--- src/rtl/var_delay_line.sv ---
// Variable-depth delay line: MaxDepth {valid,data} stages with a registered, clamped tap select.
// Optional bypass when depth_i==0 is enabled by defining VAR_DELAY_BYPASS_EN.
module var_delay_line #(
  parameter int Width    = 32,
  parameter int MaxDepth = 8
) (
  input  logic                          clk_i,
  input  logic                          rst_ni,
  input  logic                          en_i,
  input  logic                          flush_i,
  input  logic [$clog2(MaxDepth+1)-1:0] depth_i,
  input  logic                          valid_i,
  input  logic [Width-1:0]              d_i,
  output logic [Width-1:0]              d_o,
  output logic                          valid_o,
  output logic                          primed_o
);

  localparam int DepthW = $clog2(MaxDepth + 1);
  localparam int IdxW   = $clog2(MaxDepth);
  localparam logic [DepthW-1:0] MaxDepthW = DepthW'(MaxDepth);
  localparam logic [DepthW-1:0] OneW      = DepthW'(1);

  typedef enum logic [1:0] {IDLE, FILL, RUN} state_t;

  state_t            state_reg, state_next;
  logic [DepthW-1:0] depth_reg, depth_clamped;
  logic [DepthW-1:0] fill_cnt_reg, fill_cnt_next, fill_inc;
  logic              depth_change;
  logic [IdxW-1:0]   tap_idx;
  logic [Width-1:0]  data_reg  [MaxDepth];
  logic              valid_reg [MaxDepth];

  always_comb begin
    depth_clamped = depth_i;
    if (depth_i > MaxDepthW) begin
      depth_clamped = MaxDepthW;
    end else if (depth_i == '0) begin
      depth_clamped = OneW;
    end
  end

`ifdef VAR_DELAY_BYPASS_EN
  logic bypass;
  logic bypass_reg;

  assign bypass = (depth_i == '0);

  // Bypass runs the line at depth 1 underneath, so leaving it must force a refill.
  always_ff @(posedge clk_i or negedge rst_ni) begin
    if (!rst_ni) begin
      bypass_reg <= 1'b0;
    end else begin
      bypass_reg <= bypass;
    end
  end

  assign depth_change = (depth_clamped != depth_reg) || (bypass_reg && !bypass);
`else
  assign depth_change = (depth_clamped != depth_reg);
`endif

  assign fill_inc = (fill_cnt_reg == MaxDepthW) ? fill_cnt_reg : fill_cnt_reg + OneW;

  // Priority: flush, then depth change, then ordinary enabled shift.
  always_comb begin
    state_next    = state_reg;
    fill_cnt_next = fill_cnt_reg;
    if (flush_i) begin
      state_next    = IDLE;
      fill_cnt_next = '0;
    end else if (depth_change) begin
      fill_cnt_next = DepthW'(en_i);
      state_next    = (en_i && depth_clamped == OneW) ? RUN : FILL;
    end else if (en_i) begin
      case (state_reg)
        IDLE: begin
          fill_cnt_next = OneW;
          state_next    = (depth_reg == OneW) ? RUN : FILL;
        end
        FILL: begin
          fill_cnt_next = fill_inc;
          if (fill_inc >= depth_reg) state_next = RUN;
        end
        RUN:     fill_cnt_next = fill_inc;
        default: state_next = IDLE;
      endcase
    end
  end

  always_ff @(posedge clk_i or negedge rst_ni) begin
    if (!rst_ni) begin
      state_reg    <= IDLE;
      fill_cnt_reg <= '0;
      depth_reg    <= MaxDepthW;
    end else begin
      state_reg    <= state_next;
      fill_cnt_reg <= fill_cnt_next;
      depth_reg    <= depth_clamped;
    end
  end

  genvar gi;
  generate
    for (gi = 0; gi < MaxDepth; gi++) begin : g_stage
      localparam bit IsHead = (gi == 0);
      logic [Width-1:0] src_data;
      logic             src_valid;

      if (gi == 0) begin : g_head
        assign src_data  = d_i;
        assign src_valid = valid_i;
      end else begin : g_tail
        assign src_data  = data_reg[gi-1];
        assign src_valid = valid_reg[gi-1];
      end

      // A depth change invalidates stored samples but keeps their data.
      always_ff @(posedge clk_i or negedge rst_ni) begin
        if (!rst_ni) begin
          data_reg[gi]  <= '0;
          valid_reg[gi] <= 1'b0;
        end else if (flush_i) begin
          data_reg[gi]  <= '0;
          valid_reg[gi] <= 1'b0;
        end else begin
          if (en_i) data_reg[gi] <= src_data;
          if (depth_change) begin
            valid_reg[gi] <= IsHead && en_i && valid_i;
          end else if (en_i) begin
            valid_reg[gi] <= src_valid;
          end
        end
      end
    end
  endgenerate

  assign tap_idx = IdxW'(depth_reg - OneW);

`ifdef VAR_DELAY_BYPASS_EN
  assign d_o      = bypass ? d_i : data_reg[tap_idx];
  assign valid_o  = bypass ? valid_i : (valid_reg[tap_idx] && (state_reg == RUN));
  assign primed_o = bypass || (state_reg == RUN);
`else
  assign d_o      = data_reg[tap_idx];
  assign valid_o  = valid_reg[tap_idx] && (state_reg == RUN);
  assign primed_o = (state_reg == RUN);
`endif

endmodule

--- config.mk ---
export PLATFORM = asap7
export DESIGN_NAME = var_delay_line
export DESIGN_NICKNAME = d
export VERILOG_FILES = /design/src/rtl/var_delay_line.sv
export SDC_FILE = /design/constraint.sdc
export NUM_CORES = 1
export LEC_CHECK = 0
export ABC_AREA = 1
export ABC_CLOCK_PERIOD_IN_PS = 340
export BUFFER_PORTS_ARGS = -buffer_cell BUFx4_ASAP7_75t_R
export CORE_MARGIN = 1.5
export CORE_UTILIZATION = 40
export CORNER = TC
export DETAILED_ROUTE_END_ITERATION = 6
export GPL_ROUTABILITY_DRIVEN = 1
export GPL_TIMING_DRIVEN = 0
export HOLD_SLACK_MARGIN = 5.0
export PLACE_DENSITY = 0.57
export SYNTH_ARGS = -nofsm -noshare
export SYNTH_HDL_FRONTEND = slang
export SYNTH_SLANG_ARGS = --single-unit
export TNS_END_PERCENT = 1
--- constraint.sdc ---
# times in ps, capacitances in fF
create_clock -name clk_i -period 340 [get_ports clk_i]
set_input_delay 17 -clock clk_i [delete_from_list [all_inputs] [get_ports clk_i]]
set_output_delay 17 -clock clk_i [all_outputs]
set_load 1 [all_outputs]
# Word-level counts from Yosys, hierarchy flattened
# Index checks and enable logic that the tools add are counted.
# totals
register_bits	274
latch_bits	0
mem_bits_rw	0
mem_bits_ro	0
output_inout_bits	34
wordCells	104
memories	0
# classes
add_sub_neg	2
mul	0
div_mod_pow	0
order_cmp	3
eq_ne	8
n_shift	0
mux	60
bitwise	1
n_reduce_logical	11
# ops
cell	count
32-bit 2-to-1 mux	18
32-bit binary-select mux with 3-bit select	1
1-bit 2-to-1 mux	26
4-bit 2-to-1 mux	6
2-bit 2-to-1 mux	6
4-bit by 1-bit == test with 1-bit output (second input constant)	2
4-bit one-hot mux with 2 select lines	1
2-bit one-hot mux with 3 select lines	1
4-bit by 1-bit adder with 4-bit output (second input constant)	1
4-bit == test (second input constant)	1
4-bit greater-or-equal comparator	1
4-bit greater-or-equal comparator (second input constant)	1
4-bit > comparator (second input constant)	1
4-bit zero test	1
4-bit != test	1
4-bit != test (second input constant)	1
3-bit NOT with 4-bit output	1
4-bit nonzero test	1
1-bit binary-select mux with 3-bit select	1
1-bit logical AND	3
3-bit by 2-bit != test with 1-bit output (second input constant)	1
3-bit AND reduction	1
3-bit nonzero test	1
3-bit by 1-bit subtractor with 3-bit output (second input constant)	1
other kinds (6)	6

# Logic depth before layout (Yosys ltp)
# Gate-level depths: netlist (run 1).
# depth
depth_word	8
depth_mapped	11

# Worst setup path after synthesis (run 1)
# No wires, ideal clock.
# synth_path
path_kind	register -> register
from	register depth_reg[1]
to	register state_reg[0]
t_arrival_ps	247.6
t_required_ps	319.2
slack_ps	71.6
path_stages_with_launch	11
path_buffers	2
synth_period_minus_slack_ps	268.4
cell_sequence	DFFASRHQNx1 > BUFx6f > INVx3 > BUFx4f > NAND2x1 > OAI21x1 > NAND2x1 > AOI21x1 > OAI21x1 > NAND2x1 > NAND2x2
# synth_between
elab_chain_cells	6
elab_cells_between_ends	12
cone_classes	order compare (1); eq/ne (4); mux (5); reduce/logical (2)
# synth_lines
item	line_no	text
from (decl)	27	logic [DepthW-1:0] depth_reg, depth_clamped;
from (signal assigned)	95	depth_reg <= MaxDepthW;
from (signal assigned)	99	depth_reg <= depth_clamped;
4-bit by 1-bit == test with 1-bit output	79	state_next = (depth_reg == OneW) ? RUN : FILL;
2-bit 2-to-1 mux	79	
2-bit one-hot mux with 3 select lines	76	case (state_reg)
2-bit 2-to-1 mux	75	end else if (en_i) begin
2-bit 2-to-1 mux	72	end else if (depth_change) begin
2-bit 2-to-1 mux	69	if (flush_i) begin
to (signal assigned)	97	state_reg <= state_next;
to (decl)	26	state_t state_reg, state_next;
# Several ways; a longest one is shown, not always the timed one. The select of a mux whose other input is x is not followed.
# A chain may end at the register's enable or synchronous reset.

# Worst setup path in the final report (run 1)
# layout_path
from	register depth_reg[0]
to	output d_o[20]
# layout_between
elab_chain_cells	5
# layout_lines
item	line_no	text
3-bit by 1-bit subtractor with 3-bit output	138	assign tap_idx = IdxW'(depth_reg - OneW);
3-bit NOT with 4-bit output (implied by the code)	145	assign d_o = data_reg[tap_idx];
32-bit binary-select mux with 3-bit select	145	
32-bit 2-to-1 mux (implied by the code) (2 in a row)	145	
to (decl)	14	output logic [Width-1:0] d_o,
# No other way between the ends. The select of a mux whose other input is x is not followed.

==> results by group, run 1 <==
Logic synthesis
  • Cells after Synth: between 1,000 and 1,500
  • Register area share after synthesis: 51.5%
  • Synthesized cell area: a little over 200 µm²
  • Post-Syn Area per Cell: 0.158 µm²
  • YS warnings: 1
  • Distinct cells, synth: 35
  • Yosys reg bits: approximately 270

Run status
  • Failing checks: negative setup slack
  • Outcome: finished, violations left

Floorplanning
  • Top Ports: 75
  • Die ar.: roughly 650 µm²
  • Die H: roughly 25 µm
  • Die width: roughly 25 µm
  • Core ar.: 496 µm²
  • Row cnt: 82
  • Initial Util: ~40%

GRT
  • Largest net degree at the start of global routing: between 80 and 90
  • Vias in the first global route: 12,985
  • Global-route wire length before repair: between 8000 and 9000 µm
  • GRT Overall Usage: around a tenth
  • Grt ovf: 0

Clock network
  • H-tree depth: 1
  • Root Buffer: BUFx8
  • Clock tree from TritonCTS: done
  • Num CTS Buffers: 17
  • Worst-path clk slew: about 17 ps
  • Clk Latency, worst-skew pair: between 80 and 90 ps
  • CTS sink count: around 270
  • Maximum root-to-sink buffer count: 3

Flow run
  • Max Cap Viol: 0

Timing
  • Min Clock Period, post-route: 395 ps
  • Unrepaired setup endpoints after global routing: yes
  • Final Cycle Share: 116%
  • Max-slew violations: 0
  • Worst slew pin tran: between 200 and 250 ps
  • Clock Skews: about 9 ps
  • Final setup vio count: 33
  • Final hold violation count: 0
  • Fmax: about 2500 MHz
  • Slew Limit Headroom: 24.9%
  • Final WS setup: -55.1 ps

Routing
  • Routed vias/inst: 7.63
  • DR iter-0 viols: between 200 and 300
  • Post-route ant nets: 0
  • Final WL: roughly 5700 µm
  • M3 wire len: 2830 µm
  • Routed length per instance: 2.86 µm
  • Drt pass-1 iters: 4
  • DRC: 0
  • Vias: ~15,000
  • Wire length on M4: ~560 µm
  • M2 wire length: ~2300 µm

Worst hold path
  • Worst Hold Launch: d_i[30]
  • Worst Hold Class: in2reg
  • Hold-critical path depth: 5
  • Worst Hold End: g_stage[1].src_data[30]

Finish
  • Final net count: 1,874
  • Commonest non-fill, non-tap cell in the layout: AO22x1
  • N_diodes: 0
  • Number of flip-flops in the largest register: 224
  • Area Growth Syn to Fin: 24.7%
  • Most frequent cells in the layout: 318 x AO22x1, 277 x INVx1, 274 x DFFASRHQNx1, 274 x TIEHIx1, 219 x BUFx2
  • Layout cell share with drive strength beyond 1: ~27%
  • Final instance area: 251 µm²
  • Post-layout util: about half
  • # fillers: approximately 2,600

Power and ir drop
  • Power per cell area: approximately 6800 nW/µm²
  • Worst VDD drop: about 3.5 mV
  • Leak pwr: ~0.16 µW

Setup path
  • Reg2reg setup slack: about 48 ps
  • CP Launch Type: flip-flop
  • Reg2reg start: depth_reg[0]
  • R2R depth: 8
  • WP data required: about 320 ps
  • Critical Path Fanout Max: 7
  • CP Capture Type: output pin
  • Kind of critical path: reg2out
  • Reg2reg end: g_stage[6].src_valid
  • Critical path arrival: 378 ps

Placed design
  • Placed Area: around 230 µm²
  • GPL Wtd Cong: ~0.57
  • PortBufs: 72
  • Detailed Place HPWL: approximately 4000 µm
-- worst max-delay path by stage --
stage                 start            to  cells past startpoint
2_1_floorplan  depth_reg[1]  state_reg[0]                     10
3_3_place_gp   depth_reg[1]       d_o[27]                      8
3_5_place_dp   depth_reg[1]       d_o[27]                      8
4_1_cts        depth_reg[0]       d_o[20]                      8
5_1_grt        depth_reg[0]       valid_o                      8
6_report       depth_reg[0]       d_o[20]                      8
-- power by group --
group	internal, µW	total (µW)	switching (µW)	leakage (µW)
Combinational	177	401	224	0.113
Sequential	555	564	8.48	0.0392
Clock	392	750	358	0.0103
-- cells by family after synthesis --
group | synth area share (%)
flip-flops | 51.5
AO/OA/AOI/OAI | 32.6
AND/OR/NAND/NOR | 4.76
buffers and inverters | 10.5
XOR/XNOR | 0.644
other | 0.0217
-- timing repair --
action                                  4_1_cts  5_1_grt
gates cloned                                  5        2
hold buffers                                158        0
setup buffers                                21        0
hold endpoints to repair                    244        0
endpoints found under the setup margin       33       33
pin swaps                                    18       11
-- through the flow --
stage	setup slack (ps)	power, µW	hold WS [ps]	TNS, ps	cells
finish	-55.1	1720	10.0	-1652	2008
global route	-66.5	1760	6.99	-2025	2008
CTS	-58.3	1710	6.01	-1693	2006
detailed placement	-34.6	909	24.9	-460	1792
global placement	-33.9	904	33.6	-448	1789
floorplan	71.6	788	-9.67	0	1553
-- synthesized netlist by cell type, drive strengths merged --
library cell / n / area (µm²)
AO22: 318 / 41.7
INV: 287 / 12.9
DFFASRHQN: 274 / 104
BUF: 102 / 8.27
AOI22: 48 / 7.00
NAND2: 41 / 3.88
OA21: 38 / 3.88
NOR2: 35 / 3.47
AO21: 26 / 2.27
OAI21: 23 / 2.68
OA22: 18 / 2.62
AOI21: 16 / 1.87
OA211: 15 / 1.75
OR3: 11 / 0.962
AOI221: 8 / 1.63
XOR2: 7 / 1.14
AND3: 3 / 0.262
NAND3: 3 / 0.612
AND2: 2 / 0.292
AND4: 1 / 0.117
AO221: 1 / 0.146
AO32: 1 / 0.117
TIEHI: 1 / 0.0437
XNOR2: 1 / 0.160
-- critical path: stages (launching register included) --
cell and delay (ps):
DFFASRHQNx1 80, AND2x4 33, NOR2x2 19, NOR2x2 27, INVx4 20, BUFx12f 26, AO21x1 26, OA22x2 27
BUFx6f 18
-- per-layer routing --
metal,vias to the layer above,global-route usage (%),part of all wire [%]
M7,-,0,0
M6,0,0,0
M5,0,1.14,1.5
M4,83,2.06,9.7
M3,1012,21.3,49
M2,8981,26.3,40
M1,5239,-,-
-- area by class of cell --
class	count	area, µm²	area share (%)
inverter	287	13.0	5.16
buffer	102	10.3	4.11
tie	274	12.0	4.77
timing repair buffer	260	23.9	9.49
timing repair inverter	1	0.0583	0.0232
multi-input combinational	616	76.8	30.5
clock buffer	24	6.23	2.48
tap	164	4.78	1.90
clock inverter	6	0.598	0.238
sequential	274	104	41.3
(Power assumes the default switching activity.)
==> run 2: changes to the inputs <==
--- a/config.mk
+++ b/config.mk
@@ -15,7 +15,7 @@
 export GPL_ROUTABILITY_DRIVEN = 1
 export GPL_TIMING_DRIVEN = 0
 export HOLD_SLACK_MARGIN = 5.0
-export PLACE_DENSITY = 0.57
+export PLACE_DENSITY = 0.58
 export SYNTH_ARGS = -nofsm -noshare
 export SYNTH_HDL_FRONTEND = slang
 export SYNTH_SLANG_ARGS = --single-unit
==> results by group, run 2 (same netlist as run 1, synthesis figures left out) <==
Setup path
  • Critical path arrival: 370 ps
  • CP Cell Sequence: BUFx3, AND3x4, BUFx6f, NOR2x2, INVx4, BUFx6f, OA211x2, AOI21x1, BUFx4f
  • Max stage delay cell, worst path: DFFASRHQNx1
  • Kind of critical path: reg2out
  • Critical Path Max Stage Delay: 62 ps
  • Reg2reg start: depth_reg[2]
  • Setup crit start: depth_reg[1]
  • Top cell by count, worst path: BUFx6f
  • CP Launch Type: flip-flop
  • WP data required: between 300 and 400 ps
  • Top delay family on crit path: buffers and inverters
  • Critical Path Fanout Max: 5
  • CP bufs+invs: 5
  • CP Capture Type: output pin

Finish
  • # fillers: approximately 2,500
  • Footprint of the multi-input gates: roughly 77 µm²
  • Commonest non-fill, non-tap cell in the layout: AO22x1
  • Final instance area: about 250 µm²
  • N_diodes: 0
  • Number of flip-flops in the largest register: 224
  • Final net count: between 1,500 and 2,000
  • Post-layout util: between 50% and 60%
  • Layout cell share with drive strength beyond 1: 26.3%
  • Most frequent cells in the layout: 318 x AO22x1, 276 x INVx1, 274 x DFFASRHQNx1, 274 x TIEHIx1, 204 x BUFx2
  • Reg area: 104 µm²
  • Area Growth Syn to Fin: 23.7%

Timing
  • Worst slew pin tran: ~180 ps
  • Worst Hold Margin: ~4.4 ps
  • Max-slew violations: 0
  • Final WS setup: -46.9 ps
  • Final Cycle Share: 114%
  • Setup TNS: -1357 ps
  • Final setup vio count: 33
  • Min Clock Period, post-route: ~390 ps
  • Clock Skews: ~7.7 ps
  • Unrepaired setup endpoints after global routing: yes
  • Slew Limit Headroom: about 43%
  • Final hold violation count: 0
  • Fmax: between 2000 and 3000 MHz

Routing
  • Drt pass-1 iters: 5
  • M3 wire len: 2720 µm
  • DRC: 0
  • Routed vias/inst: between 7 and 8
  • Wire length on M4: 548 µm
  • Final WL: around 5600 µm
  • Post-route ant nets: 0
  • M2 wire length: approximately 2200 µm
  • Routed length per instance: approximately 2.8 µm
  • DR iter-0 viols: 281
  • Vias: about 15,000

Power and ir drop
  • Power per cell area: around 6700 nW/µm²
  • Total power: about 1700 µW
  • Reg power frac: around a third
  • Pint: roughly 1100 µW
  • Worst VDD drop: about 3.7 mV
  • P_sw: ~570 µW
  • Net Sw Frac: about a third
  • Clock power share: 42.9%
  • Leak pwr: approximately 0.16 µW
  • Gate power share: between 20% and 30%

Clock network
  • Clock tree from TritonCTS: done
  • Worst-path clk slew: 17 ps
  • Num CTS Buffers: 17
  • Maximum root-to-sink buffer count: 3
  • CTS sink count: 274
  • Clk Latency, worst-skew pair: between 80 and 90 ps
  • Root Buffer: BUFx8
  • H-tree depth: 1

GRT
  • Grt ovf: 0
  • Vias in the first global route: between 10,000 and 15,000
  • Global-route wire length before repair: a little over 8000 µm
  • Largest net degree at the start of global routing: between 90 and 100
  • GRT Overall Usage: around a tenth

Floorplanning
  • Core ar.: 496 µm²
  • Die width: approximately 25 µm
  • Initial Util: between 40% and 50%
  • Row cnt: 82
  • Die ar.: approximately 650 µm²
  • Die H: between 20 and 30 µm
  • Top Ports: 75

Worst hold path
  • Worst Hold Class: in2async

Placed design
  • Detailed Place HPWL: about 3900 µm
  • GPL Wtd Cong: about 0.57
  • PortBufs: 72
  • Placed Area: 227 µm²

Flow run
  • Max Cap Viol: 0

Run status
  • Outcome: finished, violations left
  • Failing checks: negative setup slack
==> run 2: power groups by stage <==
stage                     Clock, µW  Sequential (µW)  Combinational [µW]
after global placement            0              578                 325
after detailed placement          0              578                 331
after floorplan                   0              577                 211
after global routing            748              564                 409
after CTS                       722              564                 387
final                           719              563                 391
==> run 2: per-stage QoR <==
stage | instances | worst slack (ps)
final | 1988 | -46.9
after global routing | 1988 | -55.8
after CTS | 1988 | -46.9
after detailed placement | 1792 | -25.6
after global placement | 1789 | -28.1
after floorplan | 1553 | 71.6
==> run 2: worst reg2reg max path: stages, from the launching register on <==
cell and delay (ps):
DFFASRHQNx1 59, BUFx6f 22, INVx6 7, BUFx6f 16, BUFx3 21, AOI21x1 15
OAI21x1 15, NOR2x2 24, NAND2x2 16, BUFx6f 24, OR3x1 37, OAI21x1 14
BUFx2 20
==> run 2: area by class of cell <==
class | instances | area share, %
tie | 274 | 4.80
tap | 164 | 1.92
clock buffer | 25 | 2.43
multi-input combinational | 616 | 30.7
timing repair buffer | 242 | 8.88
inverter | 287 | 5.20
clock inverter | 4 | 0.140
sequential | 274 | 41.6
buffer | 102 | 4.25
==> run 2: path summary, 6_finish.rpt <==
check / to / slack, ps / depth (start not counted)
min in group clk_i: g_stage[1].src_data[2] / 6 / 5
min reg2reg: g_stage[3].src_data[27] / 65 / 2
max in group asynchronous: g_stage[7].src_data[23] / 174 / 5
min: fill_cnt_reg[2] / 4 / 4
max reg2reg: g_stage[6].src_valid / 34 / 12
max: d_o[30] / -47 / 9
==> run 2: what timing repair did <==
action / 4_1_cts / 5_1_grt
hold endpoints to repair: 320 / 0
pin swaps: 17 / 11
endpoints found under the setup margin: 33 / 33
hold buffers: 141 / 0
gates resized for setup: 81 / 19
setup buffers: 25 / 0
cloned: 1 / 0
==> run 2: layer usage <==
| layer | part of all wire (%) | vias up | GRT usage [%] |
|---|---|---|---|
| M1 | - | 5199 | - |
| M2 | 40 | 8831 | 25.5 |
| M3 | 49 | 936 | 20.9 |
| M4 | 9.9 | 78 | 2.20 |
| M5 | 1.5 | 0 | 1.21 |
| M6 | 0 | 0 | 0 |
| M7 | 0 | - | 0 |
==> run 3: changes to the inputs <==
--- a/config.mk
+++ b/config.mk
@@ -9,13 +9,14 @@
 export ABC_CLOCK_PERIOD_IN_PS = 340
 export BUFFER_PORTS_ARGS = -buffer_cell BUFx4_ASAP7_75t_R
 export CORE_MARGIN = 1.5
-export CORE_UTILIZATION = 40
+export CORE_UTILIZATION = 45
 export CORNER = TC
 export DETAILED_ROUTE_END_ITERATION = 6
 export GPL_ROUTABILITY_DRIVEN = 1
 export GPL_TIMING_DRIVEN = 0
 export HOLD_SLACK_MARGIN = 5.0
-export PLACE_DENSITY = 0.58
+export PLACE_DENSITY = 0.64
+export REMOVE_ABC_BUFFERS = 1
 export SYNTH_ARGS = -nofsm -noshare
 export SYNTH_HDL_FRONTEND = slang
 export SYNTH_SLANG_ARGS = --single-unit
==> results by group, run 3 (same netlist as run 1, synthesis figures left out) <==
Run status
  • Outcome: finished, violations left
  • Failing checks: negative setup slack

Clock network
  • Maximum root-to-sink buffer count: 3
  • Worst-path clk slew: 16 ps
  • CTS sink count: 274
  • Root Buffer: BUFx4
  • Num CTS Buffers: 35
  • Clk Latency, worst-skew pair: approximately 97 ps
  • Clock tree from TritonCTS: done
  • H-tree depth: 2

Power and ir drop
  • Worst VDD drop: 3.40 mV
  • Gate power share: between 20% and 30%
  • Reg power frac: about a third
  • Pint: approximately 1200 µW
  • Net Sw Frac: 31.5%
  • Power per cell area: just over 7000 nW/µm²
  • Clock power share: a little under half
  • Leak pwr: 0.163 µW
  • P_sw: ~560 µW

Floorplanning
  • Die width: roughly 24 µm
  • Top Ports: 75
  • Die H: approximately 24 µm
  • Initial Util: a little under half
  • Row cnt: between 70 and 80
  • Die ar.: 584 µm²
  • Core ar.: around 440 µm²

Routing
  • Routed vias/inst: roughly 7.3
  • Routed length per instance: between 2 and 2.5 µm
  • Vias: roughly 14,000
  • DR iter-0 viols: around 390
  • Post-route ant nets: 0
  • DRC: 0
  • Drt pass-1 iters: 4
  • Final WL: 4570 µm

Finish
  • Layout cell share with drive strength beyond 1: a little over a quarter
  • Commonest non-fill, non-tap cell in the layout: AO22x1
  • Number of flip-flops in the largest register: approximately 220
  • Final instance area: between 200 and 300 µm²
  • # fillers: approximately 2,300
  • Post-layout util: a little under three fifths
  • Final net count: 1,843
  • Most frequent cells in the layout: 317 x AO22x1, 276 x INVx1, 274 x DFFASRHQNx1, 274 x TIEHIx1, 178 x BUFx2
  • N_diodes: 0
  • Area Growth Syn to Fin: 24.9%

Setup path
  • Top cell by count, worst path: BUFx6f
  • Reg2reg setup slack: 4 ps
  • Critical Path Max Stage Delay: 63 ps
  • Kind of critical path: reg2out
  • Max stage delay cell, worst path: DFFASRHQNx1
  • Critical Path Fanout Max: 6
  • WP data required: between 300 and 400 ps
  • Critical path arrival: between 300 and 400 ps
  • CP Launch Type: flip-flop
  • CP Capture Type: output pin
  • CP Cell Sequence: BUFx3, AND2x6, NOR2x2, BUFx6f, NOR2x2, BUFx6f, NAND2x1, OA211x2, BUFx6f

Timing
  • Clock Skews: 6.10 ps
  • Setup TNS: -1791 ps
  • Max-slew violations: 0
  • Final hold violation count: 0
  • Unrepaired setup endpoints after global routing: yes
  • Fmax: about 2500 MHz
  • Worst slew pin tran: 185 ps
  • Final setup vio count: 33
  • Final Cycle Share: 117%
  • Final WS setup: -58.7 ps
  • Slew Limit Headroom: 42.1%
  • Worst Hold Margin: between 10 and 15 ps
  • Min Clock Period, post-route: around 400 ps

GRT
  • Global-route wire length before repair: 7120 µm
  • Vias in the first global route: roughly 13,000
  • GRT Overall Usage: 9.36%
  • Grt ovf: 0
  • Largest net degree at the start of global routing: slightly below 90

Placed design
  • Detailed Place HPWL: 2430 µm
  • Placed Area: around 220 µm²
  • GPL Wtd Cong: 0.534
  • PortBufs: 74

Worst hold path
  • Worst Hold Class: in2reg

Flow run
  • Max Cap Viol: 0
==> run 3: cell count changes in the layout (fill, tap and decap cells not counted), moves of 3 or more <==
cell | before | now
BUFx10 | 2 | 15
BUFx4 | 57 | 52
NOR2x2 | 7 | 11
BUFx3 | 31 | 16
BUFx4f | 20 | 23
BUFx12f | 10 | 3
BUFx16f | 14 | 0
BUFx2 | 204 | 178
BUFx6f | 22 | 32
BUFx8 | 6 | 40
==> run 3: what timing repair did <==
| item | CTS | global route |
|---|---|---|
| resized for setup | 86 | 5 |
| setup endpoints to repair | 47 | 56 |
| hold buffers | 164 | 0 |
| gates cloned | 10 | 1 |
| setup buffers | 39 | 0 |
| pin swaps | 23 | 9 |
| hold endpoints to repair | 170 | 0 |
==> run 3: per-stage QoR <==
stage / setup WS (ps) / std cells / total power (µW)
3_5_place_dp: -359 / 1705 / 882
3_3_place_gp: -526 / 1679 / 865
4_1_cts: -62.6 / 1979 / 1780
5_1_grt: -75.2 / 1980 / 1840
6_report: -58.7 / 1980 / 1770
2_1_floorplan: -265 / 1451 / 764
==> run 3: path summary, 6_finish.rpt <==
check                                          end  cells past startpoint                     from
max                                        valid_o                      9             depth_reg[1]
min                           g_stage[6].src_valid                      6                     en_i
max reg2reg                   g_stage[2].src_valid                      9             depth_reg[0]
min reg2reg                g_stage[7].src_data[10]                      2  g_stage[6].src_data[10]
max in group asynchronous             data_reg[30]                      7                   rst_ni
min in group asynchronous   g_stage[1].src_data[5]                      5                   rst_ni
==> run 3: area by class of cell <==
cell class                 count  area (µm²)  area share [%]
inverter                     287        13.5            5.37
clock inverter                 1      0.0729          0.0289
timing repair buffer         304        30.8            12.2
clock buffer                  60        8.89            3.53
sequential                   274         104            41.2
tie                          274        12.0            4.76
tap                          154        4.49            1.78
timing repair inverter         4       0.656           0.260
multi-input combinational    622        77.6            30.8
==> run 3: power by group through the flow <==
stage          Combinational [µW]  Clock [µW]  Sequential (µW)
6_report                      379         829              565
3_3_place_gp                  283           0              582
5_1_grt                       400         872              566
4_1_cts                       377         837              566
3_5_place_dp                  300           0              582
2_1_floorplan                 184           0              580
==> run 3: worst max-delay path: cells and delay by family, from the launching register on <==
family,cells,cell delay (ps)
flops,1,63
simple gates,4,80
compound gates,1,37
buf+inv,4,98
==> run 3: routing by layer <==
metal  GRT usage [%]  wire (µm)
M7                 0          0
M6                 0          0
M5              2.11        124
M2              22.9       1720
M3              19.0       2300
M4              1.84        428
